[src/rtl/syscall_sequencer.sv]
// syscall_sequencer: multi-cycle console service engine (print_int, print_string, print_char, exit) for the MIPS core.
// Ports:
//   clock_i        core clock, rising edge
//   reset_ni       asynchronous active-low reset
//   syscall_en_i   current instruction is SYSCALL
//   v0_i, a0_i     service code and argument
//   mem_addr_o     word-aligned data-memory read address
//   mem_rd_o       read strobe; mem_rdata_i is valid the cycle after
//   mem_rdata_i    data-memory read word
//   char_out_o     output character, char_valid_o / char_ready_i handshake
//   stall_o        hold PC (combinational)
//   halt_o         exit executed, sticky until reset
//   error_o        unsupported code or string too long, sticky until reset
// Build option: define SYSCALL_NEWLINE_EN to append 0x0A after print_int digits.
module syscall_sequencer #(
  parameter int MAX_STR = 256,
  parameter int NDIG    = 10
) (
  input  logic        clock_i,
  input  logic        reset_ni,
  input  logic        syscall_en_i,
  input  logic [31:0] v0_i,
  input  logic [31:0] a0_i,
  output logic [31:0] mem_addr_o,
  output logic        mem_rd_o,
  input  logic [31:0] mem_rdata_i,
  output logic [7:0]  char_out_o,
  output logic        char_valid_o,
  input  logic        char_ready_i,
  output logic        stall_o,
  output logic        halt_o,
  output logic        error_o
);
  localparam int DW = $clog2(NDIG);
  localparam int CW = $clog2(NDIG + 4);
  localparam int SW = $clog2(MAX_STR + 1);
`ifdef SYSCALL_NEWLINE_EN
  localparam logic [CW-1:0] NL = CW'(1);
`else
  localparam logic [CW-1:0] NL = '0;
`endif

  typedef enum logic [3:0] {
    IDLE, INT_CONV, INT_EMIT, STR_FETCH, STR_WAIT, STR_EMIT, CHAR_EMIT, DONE, HALTED
  } state_t;

  state_t        state_q;
  logic [31:0]   mag_q, ptr_q, mem_addr_q;
  logic [3:0]    dig_q [NDIG];
  logic [CW-1:0] ndig_q, rem_q;
  logic [SW-1:0] cnt_q;
  logic          neg_q, char_valid_q, mem_rd_q, halt_q, error_q;
  logic [7:0]    char_q;
  logic [31:0]   mag_div, ptr_inc;
  logic [3:0]    mag_rem;
  logic [7:0]    str_byte;

  always_comb begin
    mag_div  = mag_q / 32'd10;
    mag_rem  = 4'(mag_q - mag_div * 32'd10);
    ptr_inc  = ptr_q + 32'd1;
    str_byte = mem_rdata_i[{ptr_q[1:0], 3'b000} +: 8];
  end

  // r counts characters still to send, including the one being produced:
  // the newline (if enabled) is r==1, the digits sit above it with the least
  // significant digit lowest, and the sign is the single slot above the digits.
  function automatic logic [7:0] int_char(input logic [CW-1:0] r);
    logic [CW-1:0] k;
    k = r - NL - CW'(1);
    if (NL != '0 && r == CW'(1)) int_char = 8'h0A;
    else if (r > ndig_q + NL)    int_char = 8'h2D;
    else                         int_char = 8'h30 + {4'h0, dig_q[k[DW-1:0]]};
  endfunction

  always_ff @(posedge clock_i)
    if (state_q == INT_CONV) dig_q[ndig_q[DW-1:0]] <= mag_rem;

  always_ff @(posedge clock_i or negedge reset_ni) begin
    if (!reset_ni) begin
      state_q      <= IDLE;
      mag_q        <= '0;
      ptr_q        <= '0;
      mem_addr_q   <= '0;
      ndig_q       <= '0;
      rem_q        <= '0;
      cnt_q        <= '0;
      neg_q        <= 1'b0;
      char_valid_q <= 1'b0;
      mem_rd_q     <= 1'b0;
      halt_q       <= 1'b0;
      error_q      <= 1'b0;
      char_q       <= '0;
    end else begin
      case (state_q)
        IDLE: if (syscall_en_i) begin
          case (v0_i)
            32'd1: begin
              state_q <= INT_CONV;
              neg_q   <= a0_i[31];
              mag_q   <= a0_i[31] ? 32'd0 - a0_i : a0_i;
              ndig_q  <= '0;
            end
            32'd4: begin
              state_q    <= STR_FETCH;
              ptr_q      <= a0_i;
              cnt_q      <= '0;
              mem_rd_q   <= 1'b1;
              mem_addr_q <= {a0_i[31:2], 2'b00};
            end
            32'd11: begin
              state_q <= CHAR_EMIT;
              char_q  <= a0_i[7:0];
            end
            32'd10: begin
              state_q <= HALTED;
              halt_q  <= 1'b1;
            end
            default: begin
              state_q <= DONE;
              error_q <= 1'b1;
            end
          endcase
        end
        INT_CONV: begin
          mag_q  <= mag_div;
          ndig_q <= ndig_q + CW'(1);
          if (mag_div == '0) begin
            state_q <= INT_EMIT;
            rem_q   <= ndig_q + CW'(1) + CW'(neg_q) + NL;
          end
        end
        // Accepting a character loads the next one in the same edge, so a
        // ready sink sees one character per cycle.
        INT_EMIT: begin
          if (!char_valid_q) begin
            char_q       <= int_char(rem_q);
            char_valid_q <= 1'b1;
          end else if (char_ready_i) begin
            if (rem_q == CW'(1)) begin
              char_valid_q <= 1'b0;
              state_q      <= DONE;
            end else begin
              char_q <= int_char(rem_q - CW'(1));
              rem_q  <= rem_q - CW'(1);
            end
          end
        end
        STR_FETCH: begin
          mem_rd_q <= 1'b0;
          state_q  <= STR_WAIT;
        end
        STR_WAIT: begin
          if (str_byte == 8'h00) state_q <= DONE;
          else if (cnt_q == SW'(MAX_STR)) begin
            error_q <= 1'b1;
            state_q <= DONE;
          end else begin
            char_q  <= str_byte;
            state_q <= STR_EMIT;
          end
        end
        STR_EMIT: begin
          if (!char_valid_q) char_valid_q <= 1'b1;
          else if (char_ready_i) begin
            char_valid_q <= 1'b0;
            ptr_q        <= ptr_inc;
            cnt_q        <= cnt_q + SW'(1);
            mem_rd_q     <= 1'b1;
            mem_addr_q   <= {ptr_inc[31:2], 2'b00};
            state_q      <= STR_FETCH;
          end
        end
        CHAR_EMIT: begin
          if (!char_valid_q) char_valid_q <= 1'b1;
          else if (char_ready_i) begin
            char_valid_q <= 1'b0;
            state_q      <= DONE;
          end
        end
        DONE:    state_q <= IDLE;
        HALTED:  state_q <= HALTED;
        default: state_q <= IDLE;
      endcase
    end
  end

  assign stall_o      = (syscall_en_i & (state_q != DONE)) | (state_q == HALTED);
  assign mem_addr_o   = mem_addr_q;
  assign mem_rd_o     = mem_rd_q;
  assign char_out_o   = char_q;
  assign char_valid_o = char_valid_q;
  assign halt_o       = halt_q;
  assign error_o      = error_q;
endmodule

[config.mk]
export PLATFORM = asap7
export DESIGN_NAME = syscall_sequencer
export DESIGN_NICKNAME = d
export VERILOG_FILES = /design/src/rtl/syscall_sequencer.sv
export SDC_FILE = /design/constraint.sdc
export NUM_CORES = 1
export LEC_CHECK = 0
export BUFFER_PORTS_ARGS = -buffer_cell BUFx2_ASAP7_75t_R
export CORE_MARGIN = 2
export CORE_UTILIZATION = 65
export CORNER = BC
export CTS_BUF_LIST = BUFx8_ASAP7_75t_R
export CTS_CLUSTER_DIAMETER = 10
export CTS_CLUSTER_SIZE = 8
export DETAILED_ROUTE_END_ITERATION = 6
export HOLD_SLACK_MARGIN = 10.0
export PLACE_DENSITY = 0.86
export SLEW_MARGIN = 30
export SYNTH_ARGS = -nofsm -noshare
export SYNTH_HDL_FRONTEND = slang
export SYNTH_SLANG_ARGS = --single-unit
[constraint.sdc]
# times in ps, capacitances in fF
create_clock -name clock_i -period 1660 [get_ports clock_i]
set_input_delay 249 -clock clock_i [delete_from_list [all_inputs] [get_ports clock_i]]
set_output_delay 249 -clock clock_i [all_outputs]
set_load 3 [all_outputs]
==> impl_metrics.toml, run 1 <==
[status]
status = "finished clean"

[timing]
timing.final.setup_violations = 0
worst_pin_slew_ps = 215
finalSetupTns_ps = 0
rsz0062_at_grt = "false"
report.final.slew_viol_count = 0
fmaxAchievable_ghz = 0.739
finalCriticalPeriod_ps = 1353
timing_hold_violations_final = 0
period_share_pct = 81.5
slew-limit-headroom_pct = 32.8
hold_ws_ps = 38.2
fin_worst_skew_ps = 3.90

[cts]
clock_sinks = 138
cts-htree-levels = 4
cts_repair_resize_count = 0
cts-root-buf = "BUFx8_ASAP7_75t_R"
numCtsBuffers = 17
cts_post_setup_buffers_inserted = 0
clk_pin_slew_ps = 14
maximum_number_of_buffers_from_clock_root_to_sink = 2
clk_latency_ps = 50
tritoncts = "built"
cts.hold.buffers_added = 0

[synthesis]
async_flop_share_pct = 71.0
post-synth-top-area-fraction_pct = 17.1
post_synth_inst_count = 1804
cell_types_with_the_largest_area_share_after_synthesis = "DFFASRHQNx1_ASAP7_75t_R, OA21x2_ASAP7_75t_R, NAND2x1_ASAP7_75t_R, AO21x1_ASAP7_75t_R, DFFHQNx1_ASAP7_75t_R"
synthesis.area_per_instance_um2 = 0.121
synth_flop_cell = "DFFASRHQNx1_ASAP7_75t_R"
synth_area_um2 = 218
yosys_warnings = 1
synthDistinctLibCells = 57
sequential_element_share_of_the_synthesized_area_pct = 22.4
netlist.top_cell.by_area = "DFFASRHQNx1_ASAP7_75t_R"
ys_ff_latch = 138

[floorplan]
floorplan.initialDensity_pct = 66.1
chipWidth_um = 22.3
floorplan.rows = 67
floorplan.core_area_um2 = 329
top_level_ports = 145
dieHeight_um = 22.3
die_footprint_um2 = 497

[setup_path]
critical_path.max_stage_delay_ps = 122
startpoint_type = "register"
crit_arrival_ps = 1396
worst-r2r-setup-slack_ps = 307
crit_required_ps = 1703
ff_to_ff_path_depth = 37
worstSetupPathType = "register to register"
cp-end-kind = "register"
worst_path_most_repeated_cell = "OA211x2_ASAP7_75t_R"
critPathMaxFanout = 16
slowest_cp_cell = "FAx1_ASAP7_75t_R"

[global_routing]
grt_pass1_vias = 15900
grt_start_max_net_pins = 57
gr-total-overflow = 0
grt_pass1_wl_um = 8250
track_usage_pct = 12.3

[final_layout]
fin_util_pct = 69.6
post_layout_nonfiller_instances = 2058
layout_cell_share_with_drive_strength_beyond_1_pct = 32.9
nets = 2012
multi_input_area_um2 = 150
synthesis_to_layout_area_growth_pct = 5.41
number_of_antenna_diodes = 0
seqCellArea_um2 = 48.8
layout.filler_cells = 1733

[place]
gp_congestion = 0.624
buffer_ports.inserted = 142
dp_hpwl_um = 3950
placed_cells = 2020

[hold_path]
holdPathStages = 1
timing.hold.worst.class = "register to register"

[routing]
drc = 0
average_wire_per_cell_in_the_routed_design_um = 2.57
count_of_nets_left_with_antenna_violations_after_detail_routing = 0
drt-vias-per-instance = 9.01
routed-via-count = 18500
drt_first_iter_violations = 619
route.final.wire_length_um = 5290
drt_pass1_iterations = 4

[run]
maxCapViolations = 0
==> sequential cells by signal, summed over array words and instances, names as in the netlist <==
name,count
dig_q,40
mem_addr_o,1
char_out_o,8
error_o,1
cnt_q,9
char_valid_o,1
neg_q,1
ptr_q,31
state_q,4
mem_rd_o,1
rem_q,4
mag_q,32
ndig_q,4
halt_o,1
==> cell usage in the layout (no fill, tap or decap), drive strengths merged, types with 21 or more instances in the layout <==
cell type / synthesis / final
AO32: 27 / 27
OAI21: 50 / 50
OR3: 108 / 108
OA21: 133 / 133
AND4: 42 / 42
OA211: 59 / 59
AO21: 150 / 150
NAND2: 155 / 155
AOI211: 24 / 24
BUF: 162 / 171
NOR2: 48 / 48
OR2: 43 / 43
AOI21: 37 / 37
DFFASRHQN: 98 / 98
AND3: 85 / 85
INV: 148 / 161
AO221: 34 / 34
OR4: 42 / 42
TIEHI: 1 / 98
XNOR2: 32 / 32
AND2: 78 / 78
DFFHQN: 40 / 40
AOI22: 23 / 23
OAI22: 21 / 21
==> Yosys cell counts, drive strengths merged, types with 27 or more instances <==
cell       count
BUF          162
NAND2        155
AO21         150
INV          148
OA21         133
OR3          108
DFFASRHQN     98
AND3          85
AND2          78
OA211         59
OAI21         50
NOR2          48
OR2           43
AND4          42
OR4           42
DFFHQN        40
AOI21         37
AO221         34
XNOR2         32
AO32          27
==> cell families (layout without fill, tap and decap cells) <==
| family | count (synthesis) | in the layout | synth area share [%] |
|---|---|---|---|
| xor gates and xnor gates | 48 | 48 | 3.55 |
| DFF | 138 | 138 | 22.4 |
| and+or+nand+nor | 639 | 639 | 27.4 |
| AOI/OAI and AO/OA | 656 | 656 | 37.1 |
| other | 2 | 100 | 0.0402 |
| buffers and inverters | 310 | 332 | 8.78 |
| adders and majority gates | 11 | 11 | 0.697 |
==> per-layer routing <==
metal  vias to the layer above  global-route usage, %  routed length [um]
M6                           0                      0                   0
M7                           -                      0                   0
M1                        6719                      -                   -
M4                         163                   4.92                 823
M5                           2                   1.87                 109
M2                        9955                   28.1                1750
M3                        1709                   24.7                2600
==> final cells by class <==
| cell class | count | area share [%] |
|---|---|---|
| inverters | 148 | 2.84 |
| clock inverters | 13 | 0.426 |
| repair buffers | 152 | 5.18 |
| multi-input cells | 1354 | 65.2 |
| clock buffers | 19 | 1.45 |
| tie cells | 100 | 1.91 |
| flip-flops and latches | 138 | 21.3 |
| well taps | 134 | 1.70 |
==> final timing paths <==
check                                         to             startpoint
min                           halt_o$_DFFE_PN0P_     halt_o$_DFFE_PN0P_
max in group asynchronous   ptr_q[8]$_DFFE_PN0P_               reset_ni
max                        dig_q[0][2]$_DFFE_PP_  mag_q[26]$_DFFE_PN0P_
min in group asynchronous  ptr_q[30]$_DFFE_PN0P_               reset_ni
min reg2reg                   halt_o$_DFFE_PN0P_     halt_o$_DFFE_PN0P_
max reg2reg                dig_q[0][2]$_DFFE_PP_  mag_q[26]$_DFFE_PN0P_
==> worst max-delay path, delay by kind of cell (launching register included) <==
family / cells / cell delay, ps
AND/OR/NAND/NOR: 14 / 431
buffers and inverters: 1 / 37
adder cells (fa/ha/maj): 1 / 122
AO/OA/AOI/OAI: 21 / 654
flip-flops: 1 / 79
==> metrics by stage <==
| step | area (um^2) | worst slack, ps |
|---|---|---|
| 6_report | 229 | 307 |
| 5_1_grt | 229 | 273 |
| 4_1_cts | 228 | 326 |
| 3_5_place_dp | 224 | 327 |
| 3_3_place_gp | 224 | 350 |
| 2_1_floorplan | 222 | 562 |
Power of run 1 is left out: the tool's default activity adds up to more than one toggle a clock period on the data nets, which glitch-free logic cannot reach.
==> run 2, diff against run 1 <==
Settings changed: CORE_UTILIZATION 65 to 62, PLACE_DENSITY 0.86 to 0.83.
Clock period 1660 ps to 1255 ps, I/O delays scaled along.
==> run 2 against run 1 <==
Net effect:
- register-to-register slack got worse by 280 ps
- cell count up 0.87%
- setup slack lost 280 ps
- largest cell class unchanged
- critical path type unchanged
==> impl_metrics.toml, run 2 (synthesis gave the netlist of run 1 again) <==
[timing]
report.final.slew_viol_count = 0
timing.final.setup_violations = 0
finalCriticalPeriod_ps = 1231
slew-limit-headroom_pct = 37.0
worst_pin_slew_ps = 201
timing_hold_violations_final = 0
fmaxAchievable_ghz = 0.812
rsz0062_at_grt = "false"
fin_ws_ps = 24.1
fin_worst_skew_ps = 5.52
period_share_pct = 98.1
finalSetupTns_ps = 0

[cts]
cts-root-buf = "BUFx8_ASAP7_75t_R"
clk_latency_ps = 53
cts.hold.buffers_added = 0
cts-htree-levels = 4
numCtsBuffers = 17
tritoncts = "built"
clk_pin_slew_ps = 13
maximum_number_of_buffers_from_clock_root_to_sink = 2
clock_sinks = 138

[setup_path]
critical_path.max_stage_delay_ps = 44
worst_path_most_repeated_cell = "AO32x1_ASAP7_75t_R"
cp-end-kind = "register"
cpLargestDelayFamily = "compound AO/OA/AOI/OAI gates"
startpoint_type = "register"
slowest_cp_cell = "AND5x1_ASAP7_75t_R"
crit_arrival_ps = 1274
crit_required_ps = 1298
critPathMaxFanout = 15
cp.buffers_inverters = 3
worstSetupPathType = "register to register"

[routing]
drc = 0
routed-via-count = 18700
drt_pass1_iterations = 4
drt_first_iter_violations = 628
drt-vias-per-instance = 9.00
route.final.wire_length_um = 5520
average_wire_per_cell_in_the_routed_design_um = 2.66
count_of_nets_left_with_antenna_violations_after_detail_routing = 0

[global_routing]
grt_pass1_wl_um = 8420
gr-total-overflow = 0
grt_pass1_vias = 16200
track_usage_pct = 12.4
grt_start_max_net_pins = 57

[floorplan]
dieHeight_um = 22.7
floorplan.core_area_um2 = 342
top_level_ports = 145
floorplan.rows = 68
chipWidth_um = 22.7
die_footprint_um2 = 517
floorplan.initialDensity_pct = 63.6

[final_layout]
nets = 2028
number_of_antenna_diodes = 0
number_of_flip_flops_in_the_largest_register = 40
layout_cell_share_with_drive_strength_beyond_1_pct = 33.7
final_common_cell = "NAND2x1_ASAP7_75t_R"
highest_count_cells_in_the_layout_ignoring_fill_and_taps = "NAND2x1_ASAP7_75t_R, AO21x1_ASAP7_75t_R, INVx1_ASAP7_75t_R"
synthesis_to_layout_area_growth_pct = 6.83

[place]
buffer_ports.inserted = 142
gp_congestion = 0.613
dp_slack_ps = 28.0
dp_hpwl_um = 4010

[run]
maxCapViolations = 0

[status]
status = "finished clean"

[hold_path]
timing.hold.worst.class = "register to register"
==> run 2: cell types whose count changed in the layout (fill, tap and decap cells not counted), moves of 2 or more <==
| cell | previous run | this run |
|---|---|---|
| BUFx10_ASAP7_75t_R | 4 | 2 |
| BUFx3_ASAP7_75t_R | 3 | 19 |
| BUFx6f_ASAP7_75t_R | 3 | 5 |
| CKINVDCx6p67_ASAP7_75t_R | 0 | 5 |
| INVx1_ASAP7_75t_R | 150 | 147 |
| INVx4_ASAP7_75t_R | 3 | 0 |
| INVx6_ASAP7_75t_R | 1 | 5 |
==> run 2: layer usage <==
metal  wire length (um)  track usage (%)  part of all wire, %  vias to the layer above
M4                  905             4.48                   16                      167
M2                 1770             28.3                   32                     9973
M1                    -                -                    -                     6751
M6                    0                0                    0                        0
M3                 2670             24.6                   48                     1794
M5                  172             2.99                  3.1                        0
M7                    0                0                    0                        -
==> run 2: layout make-up <==
class                   instances  area, um^2
clock buffers                  18        3.15
clock inverters                14        2.89
fillers                      1771         110
inverters                     148        6.50
multi-input cells            1354         150
flip-flops and latches        138        48.8
well taps                     136        3.97
tie cells                     100        4.37
repair buffers                168        13.2
==> run 2: worst reg2reg max path: cells and delay by family, from the launching register on <==
family	cells	stage delay (ps)
AND/OR/NAND/NOR	13	394
XOR/XNOR	1	32
buffers and inverters	3	79
flip-flops	1	40
adder cells (fa/ha/maj)	1	39
AO/OA/AOI/OAI	21	639
==> run 2: final timing paths <==
kind                                        from               endpoint  slack, ps  cells after the start
max                        mag_q[29]$_DFFE_PN0P_  dig_q[0][2]$_DFFE_PP_         24                     39
min                           halt_o$_DFFE_PN0P_     halt_o$_DFFE_PN0P_         39                      1
max reg2reg                mag_q[29]$_DFFE_PN0P_  dig_q[0][2]$_DFFE_PP_         24                     39
min reg2reg                   halt_o$_DFFE_PN0P_     halt_o$_DFFE_PN0P_         39                      1
max in group asynchronous               reset_ni   cnt_q[0]$_DFFE_PN0P_        955                      2
min in group asynchronous               reset_ni  ptr_q[30]$_DFFE_PN0P_        161                      1
==> run 2: stage by stage <==
stage	utilization [%]	instance area, um^2	hold slack [ps]	cells
3_3_place_gp	65.7	225	37.4	2030
6_report	67.9	232	38.6	2076
3_5_place_dp	65.7	225	37.9	2031
4_1_cts	67.5	231	38.1	2063
5_1_grt	67.9	232	39.3	2076
2_1_floorplan	-	222	35.9	1902
==> run 2: repair_timing <==
item,in CTS,in global routing
endpoints found under the setup margin,0,20
setup buffers,0,8
gates resized for setup,0,1
endpoints found under the hold margin,0,0
Power of run 2 is left out for the same reason.
==> run 3, diff against run 2 <==
Settings changed: HOLD_SLACK_MARGIN 10.0 to default, MAX_ROUTING_LAYER from default to M5, PLACE_DENSITY 0.83 to 0.89.
==> run 3 against run 2 <==
Net effect:
- sequential share of layout area grew 0.15 points
- non-clock buffer count shrank 4
- setup slack gained 14 ps
- clock-buffer cell count shrank 1
- register-to-register slack gained 14 ps
- critical path type unchanged
==> impl_metrics.toml, run 3 (synthesis gave the netlist of run 1 again) <==
[final_layout]
layout_cell_share_with_drive_strength_beyond_1_pct = 33.4
layout.filler_cells = 1701
final_common_cell = "NAND2x1_ASAP7_75t_R"
number_of_flip_flops_in_the_largest_register = 40
seqCellArea_um2 = 48.8
synthesis_to_layout_area_growth_pct = 6.07
number_of_antenna_diodes = 0
nets = 2024
post_layout_nonfiller_instances = 2072
fin_util_pct = 67.5
multi_input_area_um2 = 150
highest_count_cells_in_the_layout_ignoring_fill_and_taps = "NAND2x1_ASAP7_75t_R, AO21x1_ASAP7_75t_R, INVx1_ASAP7_75t_R"

[place]
placed_cells = 2032
dp_hpwl_um = 4050
buffer_ports.inserted = 142
gp_congestion = 0.671

[floorplan]
floorplan.initialDensity_pct = 63.6
top_level_ports = 145
chipWidth_um = 22.7
dieHeight_um = 22.7
floorplan.core_area_um2 = 342
die_footprint_um2 = 517
floorplan.rows = 68

[cts]
cts-htree-levels = 4
cts_repair_resize_count = 0
tritoncts = "built"
clk_pin_slew_ps = 14
numCtsBuffers = 17
maximum_number_of_buffers_from_clock_root_to_sink = 2
cts-root-buf = "BUFx8_ASAP7_75t_R"
clk_latency_ps = 51
clock_sinks = 138

[routing]
drt-vias-per-instance = 9.00
average_wire_per_cell_in_the_routed_design_um = 2.64
drt_first_iter_violations = 637
routed-via-count = 18600
wirelength_m2_um = 1750
detailroute.wirelength.m3_um = 2730
route.final.wire_length_um = 5480
drc = 0
count_of_nets_left_with_antenna_violations_after_detail_routing = 0
wl_m4_um = 872
drt_pass1_iterations = 4

[timing]
finalSetupTns_ps = 0
fin_worst_skew_ps = 4.13
timing.final.setup_violations = 0
hold_ws_ps = 39.1
rsz0062_at_grt = "false"
timing_hold_violations_final = 0
finalCriticalPeriod_ps = 1217
period_share_pct = 97.0
report.final.slew_viol_count = 0
slew-limit-headroom_pct = 35.4
worst_pin_slew_ps = 207
fmaxAchievable_ghz = 0.821

[setup_path]
crit_arrival_ps = 1259
timing.rr.end = "dig_q[8][3]$_DFFE_PP_"
crit_required_ps = 1296
worstSetupPathType = "register to register"
critPathMaxFanout = 16
r2r_start = "mag_q[27]$_DFFE_PN0P_"
worst-r2r-setup-slack_ps = 38
critical_path.max_stage_delay_ps = 49
cp-end-kind = "register"
ff_to_ff_path_depth = 38
startpoint_type = "register"
slowest_cp_cell = "OA211x2_ASAP7_75t_R"

[global_routing]
grt_pass1_vias = 16000
track_usage_pct = 16.0
gr-total-overflow = 0
grt_start_max_net_pins = 71
grt_pass1_wl_um = 8330

[hold_path]
hold_path_startpoint = "halt_o$_DFFE_PN0P_"
timing.hold.worst_endpoint = "halt_o$_DFFE_PN0P_"
timing.hold.worst.class = "register to register"
holdPathStages = 1

[run]
maxCapViolations = 0

[status]
status = "finished clean"
[run 3: metal layers]
metal	global-route usage [%]	vias up	part of all wire (%)
M1	-	6744	-
M2	28.1	9967	32
M3	25.4	1791	50
M4	3.89	144	16
M5	2.18	0	2.2
M6	-	0	0
M7	-	-	0
[run 3: final cells by class]
cell class,count,share of cell area [%]
multi-input cells,1354,64.8
flip-flops and latches,138,21.2
inverters,148,2.82
repair buffers,164,5.50
clock inverters,15,0.821
well taps,136,1.72
tie cells,100,1.90
clock buffers,17,1.29
[run 3: worst max-delay path by stage]
stage,startpoint,end,slack [ps],cells after the start
floorplan,mag_q[29]$_DFFE_PN0P_,dig_q[0][2]$_DFFE_PP_,157,43
global placement,mag_q[27]$_DFFE_PN0P_,dig_q[5][3]$_DFFE_PP_,75,39
detailed placement,mag_q[27]$_DFFE_PN0P_,dig_q[7][3]$_DFFE_PP_,55,39
CTS,mag_q[27]$_DFFE_PN0P_,dig_q[8][3]$_DFFE_PP_,54,39
finish,mag_q[27]$_DFFE_PN0P_,dig_q[8][3]$_DFFE_PP_,38,38
global route,mag_q[27]$_DFFE_PN0P_,dig_q[8][3]$_DFFE_PP_,3,39
[run 3: critical path: cells and delay by family, from the launching register on]
kind	cells	cell delay, ps
AO/OA/AOI/OAI	23	749
adder cells (fa/ha/maj)	1	23
buffers and inverters	3	62
flip-flops	1	39
AND/OR/NAND/NOR	11	315
[run 3: what timing repair did]
item / in CTS / in global routing
hold buffers: 0 / 0
setup buffers: 0 / 4
endpoints found under the setup margin: 0 / 3
[run 3: through the flow]
stage                     worst slack, ps  instance area [um^2]
after global placement               75.0                   225
after global routing                 3.34                   231
final                                37.7                   231
after floorplan                       157                   222
after CTS                            54.2                   230
after detailed placement             55.2                   225
Power of run 3 is left out for the same reason.
